===== src/rtl/uart_host_pkg.sv =====
// Shared types and constants for the CoreUART host-side sequencer.
package uart_host_pkg;

  localparam int unsigned BYTE_W   = 8;
  localparam logic        STB_ACT  = 1'b0;
  localparam int unsigned MAX_NREQ = 8;
  localparam int unsigned IDX_W    = $clog2(MAX_NREQ);

  typedef enum logic [2:0] {
    StIdle,
    StWrStb,
    StRdStb,
    StRdWait,
    StRdCap,
    StGuardWait
  } state_e;

  typedef struct packed {
    logic              perr;
    logic              ferr;
    logic [BYTE_W-1:0] data;
  } rx_ent_t;

endpackage


===== src/rtl/uart_rr_arb.sv =====
// Round-robin grant over NREQ requesters: first valid index at or after the pointer.
module uart_rr_arb
  import uart_host_pkg::*;
#(
  parameter int unsigned NREQ = 4
) (
  input  logic             clk_i,
  input  logic             rst_i,
  input  logic [NREQ-1:0]  req_i,
  input  logic             update_i,
  input  logic [IDX_W-1:0] upd_idx_i,
  output logic             any_o,
  output logic [IDX_W-1:0] grant_idx_o
);

  logic [IDX_W-1:0]    ptr_q;
  logic [MAX_NREQ-1:0] req_pad;
  logic [IDX_W:0]      cand;

  always_comb begin
    req_pad           = '0;
    req_pad[NREQ-1:0] = req_i;
  end

  // Walk offsets from the highest down so the smallest offset from the pointer wins.
  always_comb begin
    any_o       = 1'b0;
    grant_idx_o = '0;
    cand        = '0;
    for (int k = int'(NREQ) - 1; k >= 0; k--) begin
      cand = {1'b0, ptr_q} + (IDX_W + 1)'(k);
      if (cand >= (IDX_W + 1)'(NREQ)) begin
        cand = cand - (IDX_W + 1)'(NREQ);
      end
      if (req_pad[cand[IDX_W-1:0]]) begin
        any_o       = 1'b1;
        grant_idx_o = cand[IDX_W-1:0];
      end
    end
  end

  always_ff @(posedge clk_i) begin
    if (rst_i) begin
      ptr_q <= '0;
    end else if (update_i) begin
      ptr_q <= (upd_idx_i == IDX_W'(NREQ - 1)) ? '0 : upd_idx_i + 1'b1;
    end
  end

endmodule


===== src/rtl/uart_host_ctrl.sv =====
// Host sequencer for the CoreUART wrapper: RR-arbitrated TX writes, prioritised RX reads.
// Define UART_HOST_CTRL_RXBUF_EN to replace the single RX slot with a 2-entry FIFO.
module uart_host_ctrl
  import uart_host_pkg::*;
#(
  parameter int unsigned NREQ   = 4,
  parameter int unsigned GUARD  = 2,
  parameter int unsigned RD_LAT = 1
) (
  input  logic                   CLK,
  input  logic                   RESET,
  input  logic [NREQ-1:0]        req_valid,
  input  logic [BYTE_W*NREQ-1:0] req_data,
  output logic [NREQ-1:0]        req_ready,
  output logic                   rx_valid,
  output logic [BYTE_W-1:0]      rx_data,
  output logic                   rx_perr,
  output logic                   rx_ferr,
  input  logic                   rx_ready,
  output logic                   ovf_sticky,
  output logic [IDX_W-1:0]       last_src,
  output logic                   uart_csn,
  output logic                   uart_wen,
  output logic                   uart_oen,
  output logic [BYTE_W-1:0]      uart_data_in,
  input  logic [BYTE_W-1:0]      uart_data_out,
  input  logic                   uart_txrdy,
  input  logic                   uart_rxrdy,
  input  logic                   uart_parity_err,
  input  logic                   uart_framing_err,
  input  logic                   uart_overflow
);

  state_e              state_q;
  logic [2:0]          cnt_q;
  logic [IDX_W-1:0]    grant_q;
  logic [IDX_W-1:0]    last_src_q;
  logic                csn_q, wen_q, oen_q, ovf_q;
  logic [BYTE_W-1:0]   data_in_q;
  logic [NREQ-1:0]     req_ready_q;

  logic                arb_any;
  logic [IDX_W-1:0]    arb_idx;
  logic [MAX_NREQ-1:0] grant_oh;
  logic [BYTE_W-1:0]   grant_byte;

  logic                rx_push, rx_pop, rx_avail, rx_free;
  rx_ent_t             rx_head, cap_ent;

  uart_rr_arb #(
    .NREQ (NREQ)
  ) u_arb (
    .clk_i       (CLK),
    .rst_i       (RESET),
    .req_i       (req_valid),
    .update_i    (state_q == StWrStb),
    .upd_idx_i   (grant_q),
    .any_o       (arb_any),
    .grant_idx_o (arb_idx)
  );

  assign grant_oh = MAX_NREQ'(1) << arb_idx;

  always_comb begin
    grant_byte = '0;
    for (int unsigned i = 0; i < NREQ; i++) begin
      if (arb_idx == IDX_W'(i)) begin
        grant_byte = req_data[i*BYTE_W +: BYTE_W];
      end
    end
  end

  // Strobes for the next cycle are decided together with the transition into the strobe state.
  always_ff @(posedge CLK) begin
    if (RESET) begin
      state_q     <= StIdle;
      cnt_q       <= '0;
      grant_q     <= '0;
      last_src_q  <= '0;
      csn_q       <= ~STB_ACT;
      wen_q       <= ~STB_ACT;
      oen_q       <= ~STB_ACT;
      data_in_q   <= '0;
      req_ready_q <= '0;
    end else begin
      csn_q       <= ~STB_ACT;
      wen_q       <= ~STB_ACT;
      oen_q       <= ~STB_ACT;
      req_ready_q <= '0;
      unique case (state_q)
        StIdle: begin
          if (uart_rxrdy && rx_free) begin
            state_q <= StRdStb;
            csn_q   <= STB_ACT;
            oen_q   <= STB_ACT;
          end else if (uart_txrdy && arb_any) begin
            state_q     <= StWrStb;
            csn_q       <= STB_ACT;
            wen_q       <= STB_ACT;
            grant_q     <= arb_idx;
            data_in_q   <= grant_byte;
            req_ready_q <= grant_oh[NREQ-1:0];
          end
        end
        StWrStb: begin
          last_src_q <= grant_q;
          cnt_q      <= '0;
          state_q    <= StGuardWait;
        end
        StRdStb: begin
          cnt_q   <= '0;
          state_q <= (RD_LAT == 1) ? StRdCap : StRdWait;
        end
        StRdWait: begin
          if (cnt_q == 3'(RD_LAT - 2)) begin
            state_q <= StRdCap;
          end else begin
            cnt_q <= cnt_q + 3'd1;
          end
        end
        StRdCap: begin
          cnt_q   <= '0;
          state_q <= StGuardWait;
        end
        StGuardWait: begin
          if (cnt_q == 3'(GUARD - 1)) begin
            state_q <= StIdle;
          end else begin
            cnt_q <= cnt_q + 3'd1;
          end
        end
        default: state_q <= StIdle;
      endcase
    end
  end

  always_ff @(posedge CLK) begin
    if (RESET) begin
      ovf_q <= 1'b0;
    end else begin
      ovf_q <= ovf_q | uart_overflow;
    end
  end

  assign cap_ent = '{perr: uart_parity_err, ferr: uart_framing_err, data: uart_data_out};
  assign rx_push = (state_q == StRdCap);
  assign rx_pop  = rx_avail & rx_ready;

`ifdef UART_HOST_CTRL_RXBUF_EN
  rx_ent_t    fifo_q [2];
  logic       wr_ptr_q, rd_ptr_q;
  logic [1:0] fifo_cnt_q;

  always_ff @(posedge CLK) begin
    if (RESET) begin
      fifo_q[0]  <= '0;
      fifo_q[1]  <= '0;
      wr_ptr_q   <= 1'b0;
      rd_ptr_q   <= 1'b0;
      fifo_cnt_q <= '0;
    end else begin
      if (rx_push) begin
        fifo_q[wr_ptr_q] <= cap_ent;
        wr_ptr_q         <= ~wr_ptr_q;
      end
      if (rx_pop) begin
        rd_ptr_q <= ~rd_ptr_q;
      end
      fifo_cnt_q <= fifo_cnt_q + {1'b0, rx_push} - {1'b0, rx_pop};
    end
  end

  assign rx_avail = (fifo_cnt_q != 2'd0);
  assign rx_head  = fifo_q[rd_ptr_q];
  assign rx_free  = (fifo_cnt_q != 2'd2) | rx_pop;
`else
  rx_ent_t slot_q;
  logic    slot_vld_q;

  always_ff @(posedge CLK) begin
    if (RESET) begin
      slot_q     <= '0;
      slot_vld_q <= 1'b0;
    end else if (rx_push) begin
      slot_q     <= cap_ent;
      slot_vld_q <= 1'b1;
    end else if (rx_pop) begin
      slot_vld_q <= 1'b0;
    end
  end

  assign rx_avail = slot_vld_q;
  assign rx_head  = slot_q;
  assign rx_free  = ~slot_vld_q | rx_pop;
`endif

  assign req_ready    = req_ready_q;
  assign rx_valid     = rx_avail;
  assign rx_data      = rx_head.data;
  assign rx_perr      = rx_head.perr;
  assign rx_ferr      = rx_head.ferr;
  assign ovf_sticky   = ovf_q;
  assign last_src     = last_src_q;
  assign uart_csn     = csn_q;
  assign uart_wen     = wen_q;
  assign uart_oen     = oen_q;
  assign uart_data_in = data_in_q;

endmodule


===== config.mk =====
export PLATFORM = ihp-sg13g2
export DESIGN_NAME = uart_host_ctrl
export DESIGN_NICKNAME = d
export VERILOG_FILES = /design/src/rtl/uart_host_pkg.sv /design/src/rtl/uart_rr_arb.sv /design/src/rtl/uart_host_ctrl.sv
export SDC_FILE = /design/constraint.sdc
export NUM_CORES = 1
export LEC_CHECK = 0
export CORE_MARGIN = 20
export CORE_UTILIZATION = 61
export CTS_CLUSTER_DIAMETER = 100
export DETAILED_ROUTE_END_ITERATION = 8
export DONT_BUFFER_PORTS = 1
export HOLD_SLACK_MARGIN = 0.05
export PLACE_DENSITY = 0.88
export SYNTH_ARGS = -nofsm -noshare
export SYNTH_HDL_FRONTEND = slang
export SYNTH_SLANG_ARGS = --single-unit

===== constraint.sdc =====
create_clock -name CLK -period 1.6 [get_ports CLK]
set_clock_uncertainty 0.1 [all_clocks]
set_input_delay 0.16 -clock CLK [delete_from_list [all_inputs] [get_ports CLK]]
set_output_delay 0.16 -clock CLK [all_outputs]
set_load 0.01 [all_outputs]

After elaboration in Yosys (flattened, before gate mapping) --
Index checks and enable logic that the tools add are counted.
Operators by class: muxes and demuxes 38, add/subtract/negate cells 9, shift operators 1, bitwise operators 7, equality and inequality tests 16, reduce and logical (&&, ||, !) cells 14, magnitude comparators 8
Operators with widths (count):
- 3-bit 2-to-1 mux | 15
- 8-bit 2-to-1 mux | 4
- 3-bit by 4-bit less-than comparator with 1-bit output (second input constant) | 4
- 3-bit by 2-bit equality test with 1-bit output (second input constant) | 5
- 3-bit case mux with 5 select lines | 1
- 1-bit 2-to-1 mux | 13
- 1-bit binary-select mux with 3-bit select | 4
- 4-bit by 3-bit greater-or-equal comparator with 1-bit output (second input constant) | 3
- 3-bit subtractor (second input constant) | 4
- 3-bit by 1-bit equality test with 1-bit output (second input constant) | 3
- 3-bit equality test (second input constant) | 3
- 3-bit case mux with 3 select lines | 1
- 3-bit AND reduction | 3
- 3-bit by 2-bit adder with 4-bit output (second input constant) | 2
- 2-bit inequality test (second input constant) | 4
- 3-bit by 1-bit adder with 3-bit output (second input constant) | 2
- 3-bit zero test | 2
- 3-bit OR reduction | 2
- 3-bit by 1-bit adder with 4-bit output (second input constant) | 1
- 1-bit NOT | 4
- 2-bit OR reduction | 2
- 4-bit OR reduction | 1
- 1-bit by 3-bit left shift with 4-bit output (first input constant) | 1
- 3-bit greater-or-equal comparator (second input constant) | 1
- other kinds (6) | 8
Word-level totals: logic and storage cells 108, bits of input ports 52, output and inout port bits 30, register bits after elaboration 42

Longest topological paths before layout --
Gate-level depths: netlist of the first run.
word-level depth 14, mapped depth 7, mapped depth without buffers 6

Hierarchy --
A second synthesis of the first run with hierarchy kept.
Second synthesis, totals: cell total of the unflattened synthesis 283, area total of the unflattened synthesis 4375.8 um^2
By module, submodules not included:
- uart_host_ctrl | area an instance 3746.3 um^2, cells each 228, sequential area each 1910.6 um^2, times used 1
- uart_rr_arb | area an instance 629.5 um^2, cells each 55, sequential area each 147.0 um^2, times used 1

Worst setup path after synthesis of the first run --
No wires, ideal clock.
kind reg2reg, start reg u_arb.ptr_q[1], end reg data_in_q[0], in the netlist uart_data_in[0], arrival time 1.071 ns, cell stages (with the launch flop) 7, path slack 0.309 ns, library setup time 0.120 ns, buffers on the path 1, clock period less this slack 1.291 ns, required time 1.380 ns, cell sequence dfrbpq_1 -> mux2_1 -> a221oi_1 -> buf_2 -> mux2_1 -> a22oi_1 -> nand2_1
Between the ends: word-level cells in the longest chain between the ends 14, elaborated cells between the ends (all ways) 41, classes of those cells add/sub: 7; order compare: 4; eq/ne: 3; mux: 24; reduce/logical: 3
Ends and longest elaborated chain:
- start, declared | line uart_rr_arb.sv:16 | logic [IDX_W-1:0] ptr_q;
- start signal, assigned | line uart_rr_arb.sv:46 | ptr_q <= (upd_idx_i == IDX_W'(NREQ - 1)) ? '0 : upd_idx_i + 1'b1;
- 3-bit by 2-bit adder with 4-bit output | line uart_rr_arb.sv:31 | cand = {1'b0, ptr_q} + (IDX_W + 1)'(k);
- 4-bit by 3-bit greater-or-equal comparator with 1-bit output or 3-bit subtractor (tied branches) | line uart_rr_arb.sv:32, uart_rr_arb.sv:33
- 3-bit 2-to-1 mux | line uart_rr_arb.sv:32 | if (cand >= (IDX_W + 1)'(NREQ)) begin
- 1-bit binary-select mux with 3-bit select | line uart_rr_arb.sv:35 | if (req_pad[cand[IDX_W-1:0]]) begin
- 1-bit 2-to-1 mux (not written as such) | line uart_rr_arb.sv:35
- 3-bit 2-to-1 mux (4 in a row) | line uart_rr_arb.sv:35
- 3-bit zero test | line uart_host_ctrl.sv:67 | if (arb_idx == IDX_W'(i)) begin
- 8-bit 2-to-1 mux (4 in a row) | line uart_host_ctrl.sv:67
- end signal, assigned | line uart_host_ctrl.sv:101 | data_in_q <= grant_byte;
- end, declared | line uart_host_ctrl.sv:39 | logic [BYTE_W-1:0] data_in_q;
Several ways; a longest one is shown, not always the timed one. The select of a mux whose other input is x is not followed. A chain may end at the register's enable or synchronous reset.

Worst setup path after layout of the first run --
start reg state_q[1], end reg slot_q (netlist bit rx_data[2])
Between the ends: word-level cells in the longest chain between the ends 1
Ends and longest elaborated chain:
- start, declared | line uart_host_ctrl.sv:34 | state_e state_q;
- start signal, assigned | line uart_host_ctrl.sv:76 | state_q <= StIdle;
- start signal, assigned | line uart_host_ctrl.sv:93 | state_q <= StRdStb;
- start signal, assigned | line uart_host_ctrl.sv:97 | state_q <= StWrStb;
- 3-bit equality test | line uart_host_ctrl.sv:146 | assign rx_push = (state_q == StRdCap);
- end signal, assigned | line uart_host_ctrl.sv:185 | slot_q <= cap_ent;
- end, declared | line uart_host_ctrl.sv:177 | rx_ent_t slot_q;
No other way between the ends.

==> results by group, run 1 <==
Status
  – Status: finished clean

Yosys
  – Ys Warns: 1
  – Main synth FF type: dfrbpq_1
  – Synthesized area: 3700 µm²
  – Post-synthesis cell type count: 28
  – Post-Synthesis Cells: 224
  – Number of synthesized register bits: 39
  – Count leader, synth: nand2_1
  – Top cells by area, synth: dfrbpq_1 52%, mux2_1 9.3%, nand2_1 9.2%
  – Register area share after synthesis: 0.517
  – Synth cell count leaders: 47 x nand2_1, 39 x dfrbpq_1, 23 x a21oi_1, 19 x mux2_1
  – Cell taking the most area after synthesis: dfrbpq_1
  – Syn avg cell area: 16.5 µm²
  – Share of the synthesized area in the top cell type: 0.517

Worst setup path
  – Setup CP Type: flip-flop to flip-flop
  – CP startpoint kind: flip-flop
  – Critical path buffers and inverters: 3
  – CP Cell Sequence: buf_2, nor2_1, nand2_1, buf_2, nand2_1, a21oi_1, dlygate4sd3_1
  – CP max-delay cell: dlygate4sd3_1
  – Critical path peak fanout: 8
  – Max stage delay on crit path: 0.38 ns
  – Crit path max-delay family: buffers and inverters
  – Crit path DAT: 1.51 ns
  – CP Capture Type: flip-flop
  – WP data required: 1.60 ns

Cells and area
  – Fraction of layout cells with a size suffix above 1: 0.0660
  – # nets final: 356
  – Fin area: 4560 µm²
  – Non-filler cells, final: 303
  – Area delta synth->final: 23.3%
  – Filler cells: 203
  – Ant diodes: 0

Global routing
  – Initial antenna violation count: 0
  – Vias in the first global route: 1785
  – Global route total overflow: 0
  – First-pass GRT wire length: 12100 µm
  – Largest net degree at the start of global routing: 26
  – Total GRT Usage: 0.0808

Floorplanning
  – Die H: 118 µm
  – Core Footprint: 5550 µm²
  – Die W: 118 µm
  – Site Rows: 19
  – Die Area: 13900 µm²
  – Number of tap instances: 0
  – Initial Utilization: 0.666
  – I/O pin count: 82

CTS
  – Sink Count: 39
  – Maximum root-to-sink buffer count: 2
  – CTS Buf Count: 9
  – Clk root buf: buf_4
  – H-tree levels: 3
  – CTS tree: built
  – CTS clk-pin slew, worst paths: 0.04 ns
  – Worst-Skew Late Latency: 0.22 ns

Detailed routing
  – DRT Pass-1 Iters: 4
  – Iteration-0 DRC Markers: 127
  – DRT antenna net count: 0
  – Routed WL: 8320 µm
  – Vias after detailed routing: 1776
  – # DRC: 0
  – WL per Instance: 27.5 µm
  – Vias per cell: 5.86

Place
  – Post-DP HPWL: 5620 µm
  – DP Cell Count: 263
  – Port Buf Inserts: 0
  – GPL Wtd Cong: 0.599
  – Placement-stage cell area: 3970 µm²

Timing
  – Fin crit share: 0.939
  – Final Hold Fails: 0
  – Max-fanout violation count: 0
  – Tightest Pin Transition: 0.314 ns
  – Unrepaired setup endpoints after global routing: no
  – Fin crit period: 1.50 ns
  – Rel. slew slack: 0.875
  – Setup-failing EPs final: 0
  – Total negative slack: 0 ns
  – Slew Viols, Final: 0
  – FMAX: 0.665 GHz

Pwr
  – Max VDD drop: 7.95 mV
  – Power Density: 609 nW/µm²
  – Static Leakage: 0.0937 µW
  – Final Power: 2780 µW

Worst hold path
  – Worst Hold Class: primary input to flip-flop

Flow run
  – Max-cap violations: 0
area by class of cell:
type / count / area (µm²) / area share
Sequential cell: 39 / 1910 / 0.419
Clock buffer: 9 / 131 / 0.0287
Clock inverter: 1 / 5.44 / 0.00119
Multi-Input combinational cell: 163 / 1630 / 0.357
Tie cell: 40 / 290 / 0.0637
Timing Repair Buffer: 44 / 555 / 0.122
Inverter: 7 / 38.1 / 0.00836
report_power, final:
part | internal (µW) | switching (µW)
sequential | 1550 | 126
combinational | 332 | 350
clock | 208 | 207
through the flow:
step / hold slack, ns / setup WS, ns / util
floorplan: 0.166 / 0.309 / -
global placement: 0.123 / 0.214 / 0.715
detailed placement: 0.124 / 0.175 / 0.715
CTS: 0.0526 / 0.0201 / 0.810
global route: 0.0552 / 0.00181 / 0.821
finish: 0.0671 / 0.0974 / 0.821
routing by layer:
layer	part of all wire	wire length [µm]	GRT usage	vias to the layer above
Metal5	0	0	0	-
Metal4	0.041	344	0.00375	0
Metal3	0.43	3550	0.127	62
Metal2	0.53	4430	0.203	801
Metal1	-	-	-	913
what timing repair did:
item                                    in CTS  in global routing
endpoints found under the setup margin       0                  8
setup buffers                                0                  2
hold buffers                                24                  0
endpoints found under the hold margin       31                  0
gates resized for setup                      0                  7
worst reg2reg max path, stage by stage (launching register included):
cell and delay (ns):
dfrbpq_1 0.24, buf_2 0.14, nor2_1 0.09, nand2_1 0.14, buf_2 0.16, nand2_1 0.07, a21oi_1 0.06, dlygate4sd3_1 0.38
path summary, 6_finish.rpt:
kind	startpoint	end	slack (ns)	cells past startpoint
worst min register to register	u_arb.ptr_q[0]$_SDFFE_PP0P_	u_arb.ptr_q[0]$_SDFFE_PP0P_	0.21	2
worst max register to register	state_q[1]$_SDFFE_PP0P_	rx_data[2]$_SDFFE_PP0P_	0.1	7
worst min-delay path	req_data[8]	uart_data_in[0]$_SDFFE_PP0P_	0.07	3
worst max-delay path	state_q[1]$_SDFFE_PP0P_	rx_data[2]$_SDFFE_PP0P_	0.1	7
placed cells by master, fill, tap and decap left out, types with 2 or more instances in the layout:
cell type	n
nand2_1	47
dfrbpq_1	39
tiehi	39
dlygate4sd3_1	24
a21oi_1	23
mux2_1	19
a22oi_1	14
nor2_1	14
buf_1	13
buf_4	10
nor2b_1	8
inv_1	8
o21ai_1	7
buf_2	6
and2_1	5
nand2b_1	4
a21o_1	4
a221oi_1	3
nor3_1	3
nand3_1	2
or2_1	2
registers in the layout, indices dropped and copies added, names as in the netlist:
signal,count
cnt_q,3
rx_data,8
uart_wen,1
last_src,2
rx_ferr,1
req_ready,4
uart_data_in,8
grant_q,2
state_q,3
uart_oen,1
rx_valid,1
uart_csn,1
rx_perr,1
ovf_sticky,1
u_arb.ptr_q,2
logic make-up (layout without fill, tap and decap cells):
| kind of cell | count (synthesis) | in the layout | synth area share |
|---|---|---|---|
| xor+xnor | 1 | 1 | 0.00393 |
| simple gates | 92 | 92 | 0.202 |
| flops | 39 | 39 | 0.517 |
| other cells | 2 | 40 | 0.00393 |
| buf+inv | 20 | 61 | 0.0393 |
| mux | 19 | 19 | 0.0933 |
| compound gates | 51 | 51 | 0.140 |
Note: power is estimated with default switching activity, not from simulation.
==> run 2, diff against run 1 <==
Settings changed: CORE_UTILIZATION 61 to 62, CTS_CLUSTER_SIZE from default to 7, SYNTH_HIERARCHICAL from default to 1.
==> results by group, run 2 <==
Timing
  – Setup-failing EPs final: 0
  – Slew Viols, Final: 0
  – Max-fanout violation count: 0
  – Tightest Pin Transition: 0.205 ns
  – Fin crit period: 1.46 ns
  – Final Hold Fails: 0
  – Rel. slew slack: 0.918
  – Fin crit share: 0.913
  – FMAX: 0.685 GHz
  – Unrepaired setup endpoints after global routing: no
  – Final worst slack: 0.139 ns
  – Total negative slack: 0 ns

Cells and area
  – Ant diodes: 0
  – Fraction of layout cells with a size suffix above 1: 0.0661
  – Commonest non-fill, non-tap cell in the layout: tiehi
  – Area delta synth->final: 17.9%
  – # nets final: 411
  – Most frequent cells in the layout: 42 x tiehi, 41 x nand2_1, 41 x dfrbpq_1
  – Fin area: 5160 µm²
  – Non-filler cells, final: 363

Global routing
  – Global route total overflow: 0
  – Initial antenna violation count: 0
  – First-pass GRT wire length: 14500 µm
  – Total GRT Usage: 0.0835
  – Vias in the first global route: 2151
  – Largest net degree at the start of global routing: 36

Flow run
  – Max-cap violations: 0

Pwr
  – Clock power share: 0.174
  – Logic pwr share: 0.209
  – Net Sw Frac: 0.232
  – Seq pwr share: 0.617
  – Int Pwr: 2000 µW
  – Power Density: 504 nW/µm²
  – Static Leakage: 0.121 µW
  – Max VDD drop: 7.15 mV
  – Switching power: 605 µW

Yosys
  – Top cells by area, synth: dfrbpq_1 47%, mux2_1 7.0%, nand2_1 6.8%
  – Synthesized area: 4380 µm²
  – Register area share after synthesis: 0.470
  – Share of the synthesized area in the top cell type: 0.470
  – Ys Warns: 4
  – Synth cell count leaders: 42 x dfrbpq_1, 41 x nand2_1, 31 x a21oi_1, 29 x o21ai_1, 18 x nor2b_1
  – Cell taking the most area after synthesis: dfrbpq_1
  – Syn avg cell area: 15.5 µm²
  – Count leader, synth: dfrbpq_1
  – Post-synthesis cell type count: 32
  – Main synth FF type: dfrbpq_1
  – Post-Synthesis Cells: 283
  – Number of synthesized register bits: 42

Place
  – DP Cell Count: 324
  – Post-DP HPWL: 6760 µm
  – GPL Wtd Cong: 0.577
  – Place WS: 0.0763 ns
  – Placement-stage cell area: 4650 µm²
  – Port Buf Inserts: 0

Worst setup path
  – Max stage delay on crit path: 0.21 ns
  – CP max-delay cell: dfrbpq_1
  – Most used cell, CP: nand2b_1
  – Critical path peak fanout: 7
  – Crit path DAT: 1.45 ns
  – Critical path buffers and inverters: 1
  – CP Capture Type: flip-flop
  – CP startpoint kind: flip-flop
  – Crit path max-delay family: simple AND/OR/NAND/NOR gates
  – CP Cell Sequence: nand2b_1, a21o_1, a22oi_1, nand2b_1, nand2_1, a21oi_2, nand2_2, buf_2, o21ai_1
  – Setup CP Type: flip-flop to flip-flop
  – WP data required: 1.59 ns

Detailed routing
  – DRT antenna net count: 0
  – DRT Pass-1 Iters: 4
  – Routed WL: 9440 µm
  – WL per Instance: 26.0 µm
  – # DRC: 0
  – Vias after detailed routing: 2224
  – Vias per cell: 6.13
  – Iteration-0 DRC Markers: 93

Worst hold path
  – Worst Hold Class: primary input to flip-flop

Floorplanning
  – Die W: 124 µm
  – Number of tap instances: 0
  – Die Area: 15400 µm²
  – I/O pin count: 82
  – Die H: 124 µm
  – Core Footprint: 6630 µm²
  – Initial Utilization: 0.660
  – Site Rows: 21

CTS
  – CTS clk-pin slew, worst paths: 0.04 ns
  – CTS Buf Count: 9
  – Sink Count: 42
  – Clk root buf: buf_4
  – H-tree levels: 3
  – CTS tree: built
  – Maximum root-to-sink buffer count: 2
  – Worst-Skew Late Latency: 0.22 ns

Status
  – Status: finished clean
[run 2: cell types whose count changed after synthesis, sizes merged, moves of 3 or more]
cell    delta
a21oi      +9
buf        +4
dfrbpq     +3
nand2      -5
nand2b     +4
nand3      +6
nand4      +4
nor2b      +9
o21ai     +22
or3        +3
[run 2: per-stage QoR]
step,util,total power [µW],hold WS (ns)
after global placement,0.702,2080,0.131
after floorplan,-,2010,0.113
after global routing,0.778,2710,0.0748
after detailed placement,0.702,2100,0.138
final,0.778,2600,0.0779
after CTS,0.766,2580,0.0744
[run 2: layer usage]
metal / track usage / wire length [µm] / up-vias
Metal1: - / - / 1126
Metal2: 0.227 / 5030 / 1011
Metal3: 0.120 / 3930 / 84
Metal4: 0 / 461 / 3
Metal5: 0 / 24 / -
[run 2: final timing paths]
path | startpoint | depth (start not counted) | endpoint | slack (ns)
setup / recovery | u_arb/ptr_q[0]$_SDFFE_PP0P_ | 9 | uart_data_in[2]$_SDFFE_PP0P_ | 0.14
hold reg to reg | grant_q[2]$_SDFFE_PP0P_ | 2 | last_src[2]$_SDFFE_PP0P_ | 0.22
setup reg to reg | u_arb/ptr_q[0]$_SDFFE_PP0P_ | 9 | uart_data_in[2]$_SDFFE_PP0P_ | 0.14
hold / removal | uart_txrdy | 3 | req_ready[2]$_SDFF_PP0_ | 0.08
[run 2: tightest hold or removal path: cells and delay by family]
family           cells  cell delay [ns]
AO/OA/AOI/OAI        1             0.06
AND/OR/NAND/NOR      2             0.14
[run 2: final cells by class]
class                      instances  area (µm²)
multi-input combinational        213        2100
sequential                        42        2060
fill                             278        1470
timing repair buffer              42         484
tie                               43         312
clock buffer                       9         131
inverter                           8        43.5
clock inverter                     6        32.7
[run 2: repair_timing]
action | 4_1_cts | 5_1_grt
hold buffers | 16 | 0
hold endpoints to repair | 38 | 0
setup buffers | 0 | 3
setup endpoints to repair | 0 | 12
resized for setup | 0 | 10
[run 2: power by group through the flow]
stage | Sequential (µW) | Clock (µW) | Combinational, µW
2_1_floorplan | 1600 | 0 | 408
3_3_place_gp | 1620 | 0 | 463
3_5_place_dp | 1620 | 0 | 477
4_1_cts | 1610 | 463 | 511
5_1_grt | 1620 | 496 | 600
6_report | 1610 | 453 | 543
[run 2: cell families after synthesis]
| logic type | synth area share |
|---|---|
| AO/OA/AOI/OAI | 0.177 |
| XOR/XNOR | 0.00332 |
| multiplexers | 0.0705 |
| other | 0.00498 |
| flip-flops | 0.470 |
| buffers and inverters | 0.0473 |
| AND/OR/NAND/NOR | 0.226 |
